==> src/rtl/bus_display_scanner.sv <==
// Scanned 8-digit hex display of PCout/BusA/BusB/BusD shadow registers with snapshot freeze.
// Optional SEG_DIM_EN adds a Bright[2:0] input for PWM dimming of the selected digit.
module bus_display_scanner #(
  parameter int DIGIT_TICKS = 50000,
  parameter int PS_W        = 16
) (
  input  logic       clk_i,
  input  logic       rst_i,
  input  logic [7:0] pcout_i,
  input  logic [7:0] bus_a_i,
  input  logic [7:0] bus_b_i,
  input  logic [7:0] bus_d_i,
  input  logic       sample_i,
  input  logic       freeze_i,
`ifdef SEG_DIM_EN
  input  logic [2:0] bright_i,
`endif
  output logic [6:0] seg_o,
  output logic [7:0] digit_en_o
);

  localparam logic [PS_W-1:0] PS_LAST = PS_W'(DIGIT_TICKS - 1);

  logic [31:0]     shadow_q, shadow_d;
  logic [PS_W-1:0] ps_q, ps_d;
  logic [2:0]      idx_q, idx_d;
  logic [6:0]      seg_q, seg_d;
  logic [7:0]      den_q, den_d;
  logic [3:0]      nib;
  logic            wrap;
  logic            dig_on;

  // Active-low gfedcba patterns.
  function automatic logic [6:0] hex7(input logic [3:0] n);
    case (n)
      4'h0: hex7 = 7'b1000000;
      4'h1: hex7 = 7'b1111001;
      4'h2: hex7 = 7'b0100100;
      4'h3: hex7 = 7'b0110000;
      4'h4: hex7 = 7'b0011001;
      4'h5: hex7 = 7'b0010010;
      4'h6: hex7 = 7'b0000010;
      4'h7: hex7 = 7'b1111000;
      4'h8: hex7 = 7'b0000000;
      4'h9: hex7 = 7'b0010000;
      4'hA: hex7 = 7'b0001000;
      4'hB: hex7 = 7'b0000011;
      4'hC: hex7 = 7'b1000110;
      4'hD: hex7 = 7'b0100001;
      4'hE: hex7 = 7'b0000110;
      default: hex7 = 7'b0001110;
    endcase
  endfunction

`ifdef SEG_DIM_EN
  logic [2:0] pwm_q;
  always_ff @(posedge clk_i or posedge rst_i)
    if (rst_i) pwm_q <= 3'd0;
    else       pwm_q <= pwm_q + 3'd1;
  assign dig_on = (pwm_q <= bright_i);
`else
  assign dig_on = 1'b1;
`endif

  assign wrap = (ps_q == PS_LAST);
  assign nib  = shadow_q[{idx_q, 2'b00} +: 4];

  always_comb begin
    shadow_d = shadow_q;
    if (sample_i && !freeze_i) shadow_d = {bus_d_i, bus_b_i, bus_a_i, pcout_i};
    ps_d  = wrap ? '0 : ps_q + 1'b1;
    idx_d = wrap ? idx_q + 3'd1 : idx_q;
    // Outputs reflect the current index/shadow, so any change lands one cycle later.
    seg_d = hex7(nib);
    den_d = dig_on ? ~(8'b1 << idx_q) : 8'hFF;
  end

  always_ff @(posedge clk_i or posedge rst_i) begin
    if (rst_i) begin
      shadow_q <= '0;
      ps_q     <= '0;
      idx_q    <= '0;
      seg_q    <= 7'h7F;
      den_q    <= 8'hFF;
    end else begin
      shadow_q <= shadow_d;
      ps_q     <= ps_d;
      idx_q    <= idx_d;
      seg_q    <= seg_d;
      den_q    <= den_d;
    end
  end

  assign seg_o      = seg_q;
  assign digit_en_o = den_q;

endmodule
==> config.mk <==
export PLATFORM = asap7
export DESIGN_NAME = bus_display_scanner
export DESIGN_NICKNAME = d
export VERILOG_FILES = /design/src/rtl/bus_display_scanner.sv
export SDC_FILE = /design/constraint.sdc
export NUM_CORES = 1
export LEC_CHECK = 0
export BUFFER_PORTS_ARGS = -buffer_cell BUFx2_ASAP7_75t_R
export CAP_MARGIN = 30
export CELL_PAD_IN_SITES_DETAIL_PLACEMENT = 0
export CELL_PAD_IN_SITES_GLOBAL_PLACEMENT = 2
export CORE_ASPECT_RATIO = 0.75
export CORE_MARGIN = 2
export CORE_UTILIZATION = 42
export CORNER = BC
export CTS_BUF_LIST = BUFx8_ASAP7_75t_R BUFx16f_ASAP7_75t_R
export DETAILED_ROUTE_END_ITERATION = 16
export PLACE_DENSITY = 0.95
export SLEW_MARGIN = 20
export SYNTH_ARGS = -nofsm -noshare
export SYNTH_HDL_FRONTEND = slang
export SYNTH_SLANG_ARGS = --single-unit
==> constraint.sdc <==
# times in ps, capacitances in fF
create_clock -name clk_i -period 390 [get_ports clk_i]
set_input_delay 39 -clock clk_i [delete_from_list [all_inputs] [get_ports clk_i]]
set_output_delay 39 -clock clk_i [all_outputs]
set_load 10 [all_outputs]
==> implementation parameters, run 1 <==
Parameter                              Value

Drt
  Overall routed net length ... approximately 870 um
  Antenna Violating Nets Remaining ... 0
  M3 layer wire length in the routed design ... between 300 and 400 um
  Number of remaining DRC errors ... 0
  Average via count per standard cell ... a little over 6
  Violation count after the first detailed-route iteration ... between 70 and 80
  Routed via count ... around 3,000
  Top Layer Used ... M5
  WL per Instance ... between 1.5 and 2 um
  Number of detailed-routing iterations run before antenna repair ... 2
  Routed length on M2 ... about 360 um
  Routed wl M4 ... about 90 um

Synthesis
  Post-synthesis compound-gate area fraction ... about 16%
  Number of distinct standard cells referenced by the synthesized netlist ... 29
  Mean area per synthesized cell ... 0.154 um2
  Post-synthesis sequential area ratio ... a little over half
  Count of warnings emitted by yosys ... 1
  Cell count after synthesis ... roughly 300
  Parity-gate share of the synthesized area counting xor and xnor cells ... 3.80%
  Largest family of logic cells by synthesized area ... simple AND/OR/NAND/NOR gates
  Syn Std Cell Area ... approximately 46 um2
  #FFs+latches synth ... 66
  Arithmetic-cell share of the synthesized area counting full adders, half adders and majority gates ... less than 1%
  Synthesized-area fraction occupied by and/or/nand/nor cells ... around a fifth

Setup path
  Slowest cell delay on critical path ... roughly 54 ps
  Worst Path Arrival ... ~320 ps
  Data required time of the worst path ... slightly above 400 ps
  Kind of cell adding the most delay to the critical path ... simple AND/OR/NAND/NOR gates
  Crit end category ... flop
  Highest net fanout along the worst path ... 6
  Startpoint Class ... flop
  Buffers and inverters on the worst path ... 0
  Cell Chain, Critical Path ... OR4x1 > OR5x1 > OR3x1 > OR4x1 > OR3x1 > XOR2x2 > AND2x4
  Slowest stage cell on the critical path ... DFFASRHQNx1_ASAP7_75t_R
  Category of the most critical setup path ... flop to flop

Final layout
  Utilization after layout ... 52.3%
  Number of diodes added for antenna fixing ... 0
  Area of all placed cells without fillers ... 56.1 um2
  NumNets Final ... approximately 450
  Layout overhead on the synthesized area ... 21.0%
  Share of post-route cells with drive strength above 1 ... between 30% and 40%

STA
  Endpoints failing hold ... 0
  Worst slew slack as a fraction of its limit ... between 20% and 30%
  Final worst slack ... between 90 and 100 ps
  Total setup violations reported at the end of the flow ... 0
  Highest clock rate ... between 3 and 4 GHz
  Final critical delay including setup and external delays ... between 200 and 300 ps
  RSZ-0062 raised after global routing ... false
  Slew at the pin closest to its max-slew limit ... approximately 240 ps
  Number of slew-limit violations in the final report ... 0
  Post-Route Setup TNS ... 0 ps
  Skew final ... 2.36 ps
  Final clock period utilization by the worst path ... ~75%
  Final worst hold slack ... ~13 ps

Global route
  Global-route wire length before repair ... around 1.4 mm
  Largest net degree at the start of global routing ... slightly above 60
  GR Util All Layers ... under 10%
  Vias in the first global route ... between 2,000 and 3,000
  Leftover overflow at the end of global routing ... 0

Placement
  Area after DPL ... 54.0 um2
  Post-place setup slack ... 103 ps
  Final GP Congestion ... roughly 0.54
  Count of buffers inserted at the top-level ports ... 50
  Post-detailed-placement half-perimeter wirelength ... between 600 and 700 um

Outcome
  Run status ... finished clean

CTS
  Maximum buffer depth of the clock tree ... 2
  Clock latency at the later pin of the worst-skew pair ... 40 ps
  Clock Root Buffer ... BUFx8_ASAP7_75t_R
  Quantity of gates resized following cts ... 0
  Max H-tree Level ... 3
  Num CTS Buffers ... 9
  Clock slew at reported path FFs ... ~11 ps
  Number of hold-repair buffers added at the cts stage ... 0
  TritonCTS clock tree ... done
  Number of buffers added for setup after CTS ... 0
  Number of clock sinks ... 66

Floorplan
  Core outline area ... ~110 um2
  Initial Utilization ... a little over two fifths
  Area enclosed by the die boundary ... 211 um2
  Die outline width ... 16.1 um
  Vertical die dimension ... between 10 and 15 um
  Row Count ... 33
  IO Pins ... ~50

Hold path
  Worst Hold Class ... primary input to flop

Power
  Cell leakage power ... 0.0273 uW
  Worst supply voltage drop on vdd ... 2.45 mV
  Power density normalized to cell area ... 10,500 mW/mm2

Job
  Number of max-cap violations ... 0
[sequential cells by signal (all words and copies together) (netlist names)]
register / cells
digit_en_o: 8
idx_q: 3
shadow_q: 32
ps_q: 16
seg_o: 7
[final timing paths]
| kind | from | end | slack, ps | cells after the start |
|---|---|---|---|---|
| worst max-delay path | ps_q[0] | ps_q[15] | 99 | 7 |
| worst min-delay path | pcout_i[5] | shadow_q[5] | 13 | 2 |
| worst max register to register | ps_q[0] | ps_q[15] | 99 | 7 |
| worst min register to register | ps_q[0] | ps_q[0] | 42 | 0 |
| max in group asynchronous | rst_i | shadow_q[16] | 263 | 3 |
| min in group asynchronous | rst_i | ps_q[4] | 37 | 2 |
[report_power, final]
group	internal, uW	total, uW	switching, uW	leakage [uW]
combinational	56.0	126	70.1	0.0178
sequential	228	241	12.9	0.00774
clock	130	221	90.6	0.00180
total	414	587	174	0.0273
[cells by family after synthesis]
group,after synthesis
AO/OA/AOI/OAI,69
AND/OR/NAND/NOR,106
XOR/XNOR,11
adder cells (fa/ha/maj),1
other,1
flip-flops,66
buffers and inverters,48
[synth_stat cells]
| cell type | number | area share (%) |
|---|---|---|
| DFFASRHQNx1_ASAP7_75t_R | 66 | 54 |
| NAND2x1_ASAP7_75t_R | 35 | 6.6 |
| OA21x2_ASAP7_75t_R | 34 | 7.5 |
| INVx1_ASAP7_75t_R | 33 | 3.1 |
| AND2x2_ASAP7_75t_R | 20 | 3.8 |
| AO21x1_ASAP7_75t_R | 19 | 3.6 |
| BUFx2_ASAP7_75t_R | 15 | 2.4 |
| OR3x1_ASAP7_75t_R | 13 | 2.5 |
| AND3x1_ASAP7_75t_R | 11 | 2.1 |
| NOR2x1_ASAP7_75t_R | 8 | 1.5 |
| OR4x1_ASAP7_75t_R | 7 | 1.5 |
| AND4x1_ASAP7_75t_R | 6 | 1.3 |
| XOR2x2_ASAP7_75t_R | 6 | 2.1 |
| XNOR2x2_ASAP7_75t_R | 5 | 1.7 |
| AO221x1_ASAP7_75t_R | 3 | 0.94 |
| AO32x1_ASAP7_75t_R | 3 | 0.75 |
| OAI21x1_ASAP7_75t_R | 3 | 0.75 |
| NOR3x1_ASAP7_75t_R | 2 | 0.69 |
| OA211x2_ASAP7_75t_R | 2 | 0.50 |
| OR2x2_ASAP7_75t_R | 2 | 0.38 |
| AND2x4_ASAP7_75t_R | 1 | 0.31 |
| AO22x1_ASAP7_75t_R | 1 | 0.28 |
| AOI211x1_ASAP7_75t_R | 1 | 0.38 |
| AOI21x1_ASAP7_75t_R | 1 | 0.25 |
| AOI22x1_ASAP7_75t_R | 1 | 0.31 |
| MAJx2_ASAP7_75t_R | 1 | 0.28 |
| OAI22x1_ASAP7_75t_R | 1 | 0.31 |
| OR5x1_ASAP7_75t_R | 1 | 0.25 |
| TIEHIx1_ASAP7_75t_R | 1 | 0.094 |
[metal layers]
layer  vias up  track usage (%)
M3         168             9.02
M6           0                0
M5           0             1.90
M2        1642             11.8
M7           -                0
M4          28             3.02
M1        1162                -
[cells in the final DEF, fill, tap and decap left out, types with 2 or more instances in the layout]
cell type	netlist	layout
DFFASRHQNx1_ASAP7_75t_R	66	66
TIEHIx1_ASAP7_75t_R	1	66
BUFx2_ASAP7_75t_R	15	50
INVx1_ASAP7_75t_R	33	34
NAND2x1_ASAP7_75t_R	35	34
OA21x2_ASAP7_75t_R	34	34
AND2x2_ASAP7_75t_R	20	20
AO21x1_ASAP7_75t_R	19	19
OR3x1_ASAP7_75t_R	13	13
AND3x1_ASAP7_75t_R	11	11
BUFx8_ASAP7_75t_R	0	11
NOR2x1_ASAP7_75t_R	8	8
OR4x1_ASAP7_75t_R	7	7
AND4x1_ASAP7_75t_R	6	6
XOR2x2_ASAP7_75t_R	6	6
XNOR2x2_ASAP7_75t_R	5	5
AO221x1_ASAP7_75t_R	3	3
AO32x1_ASAP7_75t_R	3	3
OAI21x1_ASAP7_75t_R	3	3
OA211x2_ASAP7_75t_R	2	2
NOR3x1_ASAP7_75t_R	2	2
OR2x2_ASAP7_75t_R	2	2
INVx2_ASAP7_75t_R	0	2
BUFx3_ASAP7_75t_R	0	2
[stage by stage]
step / total power, uW / cells
after CTS: 591 / 485
after floorplan: 348 / 367
after global routing: 605 / 485
after detailed placement: 371 / 470
final: 587 / 485
after global placement: 371 / 470
[worst register-to-register path, stage by stage, from the launching register on]
cell and delay, ps:
DFFASRHQNx1_ASAP7_75t_R 54, OR4x1_ASAP7_75t_R 43, OR5x1_ASAP7_75t_R 43, OR3x1_ASAP7_75t_R 34, OR4x1_ASAP7_75t_R 38, OR3x1_ASAP7_75t_R 27, XOR2x2_ASAP7_75t_R 26, AND2x4_ASAP7_75t_R 13
[area by class of cell]
cell class / count / area (um2)
fillers: 596 / 51.2
flip-flops and latches: 66 / 25.0
multi-input cells: 187 / 18.9
repair buffers: 52 / 3.82
tie cells: 66 / 2.89
clock buffers: 11 / 1.92
well taps: 66 / 1.92
inverters: 33 / 1.46
clock inverters: 4 / 0.233
Power figures use the tool's default switching activity.
==> run 2: changes to the inputs <==
Settings changed: CORE_UTILIZATION 42 to 36, PLACE_DENSITY 0.95 to 0.89.
Clock period 390 ps to 250 ps, I/O delays scaled along.
==> run 2 against run 1 <==
  * First-iteration DRC count shrank 35%
  * Clock power increased by 63%
  * Sequential cell count did not move
  * Critical path type unchanged
==> implementation parameters, run 2 (synthesis gave the netlist of run 1 again) <==
Parameter                              Value

Outcome
  Run status ... finished clean

CTS
  Max H-tree Level ... 3
  Maximum buffer depth of the clock tree ... 2
  Number of clock sinks ... between 60 and 70
  TritonCTS clock tree ... done
  Clock Root Buffer ... BUFx8_ASAP7_75t_R
  Clock latency at the later pin of the worst-skew pair ... ~40 ps
  Clock slew at reported path FFs ... ~11 ps
  Num CTS Buffers ... 9

Power
  Power density normalized to cell area ... between 15,000 and 20,000 mW/mm2
  Worst supply voltage drop on vdd ... roughly 3.8 mV
  Cell leakage power ... between 0.03 and 0.04 uW

Drt
  Overall routed net length ... around 880 um
  Number of detailed-routing iterations run before antenna repair ... 3
  WL per Instance ... around 1.6 um
  Routed wl M4 ... 69 um
  Antenna Violating Nets Remaining ... 0
  Number of remaining DRC errors ... 0
  Average via count per standard cell ... approximately 6
  Violation count after the first detailed-route iteration ... slightly above 50
  M3 layer wire length in the routed design ... approximately 380 um
  Routed length on M2 ... between 400 and 500 um
  Routed via count ... 3,225

Placement
  Count of buffers inserted at the top-level ports ... 50
  Area after DPL ... between 50 and 60 um2
  Final GP Congestion ... 0.528
  Post-place setup slack ... 5.69 ps
  Post-Place Cells ... 493
  Post-detailed-placement half-perimeter wirelength ... between 600 and 700 um

Setup path
  Kind of cell adding the most delay to the critical path ... simple AND/OR/NAND/NOR gates
  Highest net fanout along the worst path ... 3
  Crit end category ... flop
  Startpoint Class ... flop
  Slowest stage cell on the critical path ... DFFASRHQNx1_ASAP7_75t_R
  Worst Path Arrival ... 272 ps
  Category of the most critical setup path ... flop to flop
  Buffers and inverters on the worst path ... 0
  Cell Chain, Critical Path ... OR4x1 > OR5x1 > OR3x2 > OR4x1 > OR3x1 > XOR2x2 > AND2x4
  Data required time of the worst path ... 276 ps
  Cell repeated most along the worst path ... OR4x1_ASAP7_75t_R
  Slowest cell delay on critical path ... about 42 ps

Floorplan
  Area enclosed by the die boundary ... 237 um2
  Row Count ... 35
  Die outline width ... between 15 and 20 um
  Core outline area ... about 120 um2
  Vertical die dimension ... 13.8 um
  Initial Utilization ... 37.7%
  IO Pins ... 51

Hold path
  Worst Hold Class ... primary input to asynchronous set/reset pin

STA
  Worst slew slack as a fraction of its limit ... 69.3%
  Total setup violations reported at the end of the flow ... 0
  Number of slew-limit violations in the final report ... 0
  Highest clock rate ... roughly 4.1 GHz
  Endpoints failing hold ... 0
  Post-Route Setup TNS ... 0 ps
  Final critical delay including setup and external delays ... around 250 ps
  Slew at the pin closest to its max-slew limit ... ~98 ps
  Skew final ... between 2 and 2.5 ps
  RSZ-0062 raised after global routing ... true
  Final worst slack ... 3.52 ps
  Final clock period utilization by the worst path ... 98.6%

Final layout
  Filler Cells Inserted ... between 600 and 700
  Final cell count without fillers ... between 500 and 600
  Most flops, register ... shadow_q
  Most common cell after layout, fill and taps aside ... BUFx2_ASAP7_75t_R
  Utilization after layout ... approximately 49%
  Share of post-route cells with drive strength above 1 ... 40.8%
  Number of diodes added for antenna fixing ... 0
  NumNets Final ... between 500 and 600
  Most used cells in the layout excluding fill and tap cells ... BUFx2_ASAP7_75t_R (82), DFFASRHQNx1_ASAP7_75t_R (66), TIEHIx1_ASAP7_75t_R (66)
  Layout overhead on the synthesized area ... 30.7%
  Area of all placed cells without fillers ... between 60 and 70 um2
  Max reg flops ... 32

Global route
  GR Util All Layers ... 4.55%
  Global-route wire length before repair ... around 1.4 mm
  Largest net degree at the start of global routing ... 29
  Leftover overflow at the end of global routing ... 0
  Vias in the first global route ... 2,900

Job
  Number of max-cap violations ... 0
[run 2: final cells by class]
cell class	count	area, um2	share of cell area, %
Timing Repair Buffer	105	8.05	13.3
Tie cell	66	2.89	4.76
Sequential cell	66	25.0	41.3
Tap cell	70	2.04	3.37
Inverter	33	1.46	2.40
Clock buffer	12	2.10	3.46
Clock inverter	4	0.204	0.337
Multi-Input combinational cell	187	18.9	31.1
[run 2: power by group]
| part | internal (uW) | switching (uW) | leakage [uW] |
|---|---|---|---|
| Sequential | 355 | 19.6 | 0.00774 |
| Combinational | 97.9 | 112 | 0.0219 |
| Clock | 220 | 141 | 0.00192 |
[run 2: repair_timing]
item / in CTS / in global routing
setup buffers: 0 / 2
endpoints found under the hold margin: 32 / 0
resized for setup: 0 / 0
hold buffers: 32 / 0
endpoints found under the setup margin: 0 / 1
[run 2: worst paths after layout]
path,startpoint,to,slack (ps),cells past startpoint
max in group asynchronous,rst_i,digit_en_o[7],171,3
hold reg to reg,ps_q[0],ps_q[0],47,1
setup reg to reg,ps_q[0],ps_q[15],4,7
min in group clk_i,pcout_i[4],shadow_q[4],11,3
hold / removal,rst_i,ps_q[10],5,2
setup / recovery,ps_q[0],ps_q[15],4,7
[run 2: metrics by stage]
step                      hold slack (ps)  total power, uW
after floorplan                      29.9              543
after global placement               41.4              579
after detailed placement             41.5              580
after CTS                            4.80              951
after global routing                 4.87              974
final                                5.18              945
[run 2: layer usage]
| metal | share of wire, % | track usage (%) | vias up |
|---|---|---|---|
| M3 | 42 | 7.51 | 138 |
| M7 | 0 | 0 | - |
| M5 | 3.6 | 1.63 | 0 |
| M4 | 7.8 | 2.23 | 30 |
| M6 | 0 | 0 | 0 |
| M2 | 46 | 11.1 | 1788 |
| M1 | - | - | 1269 |
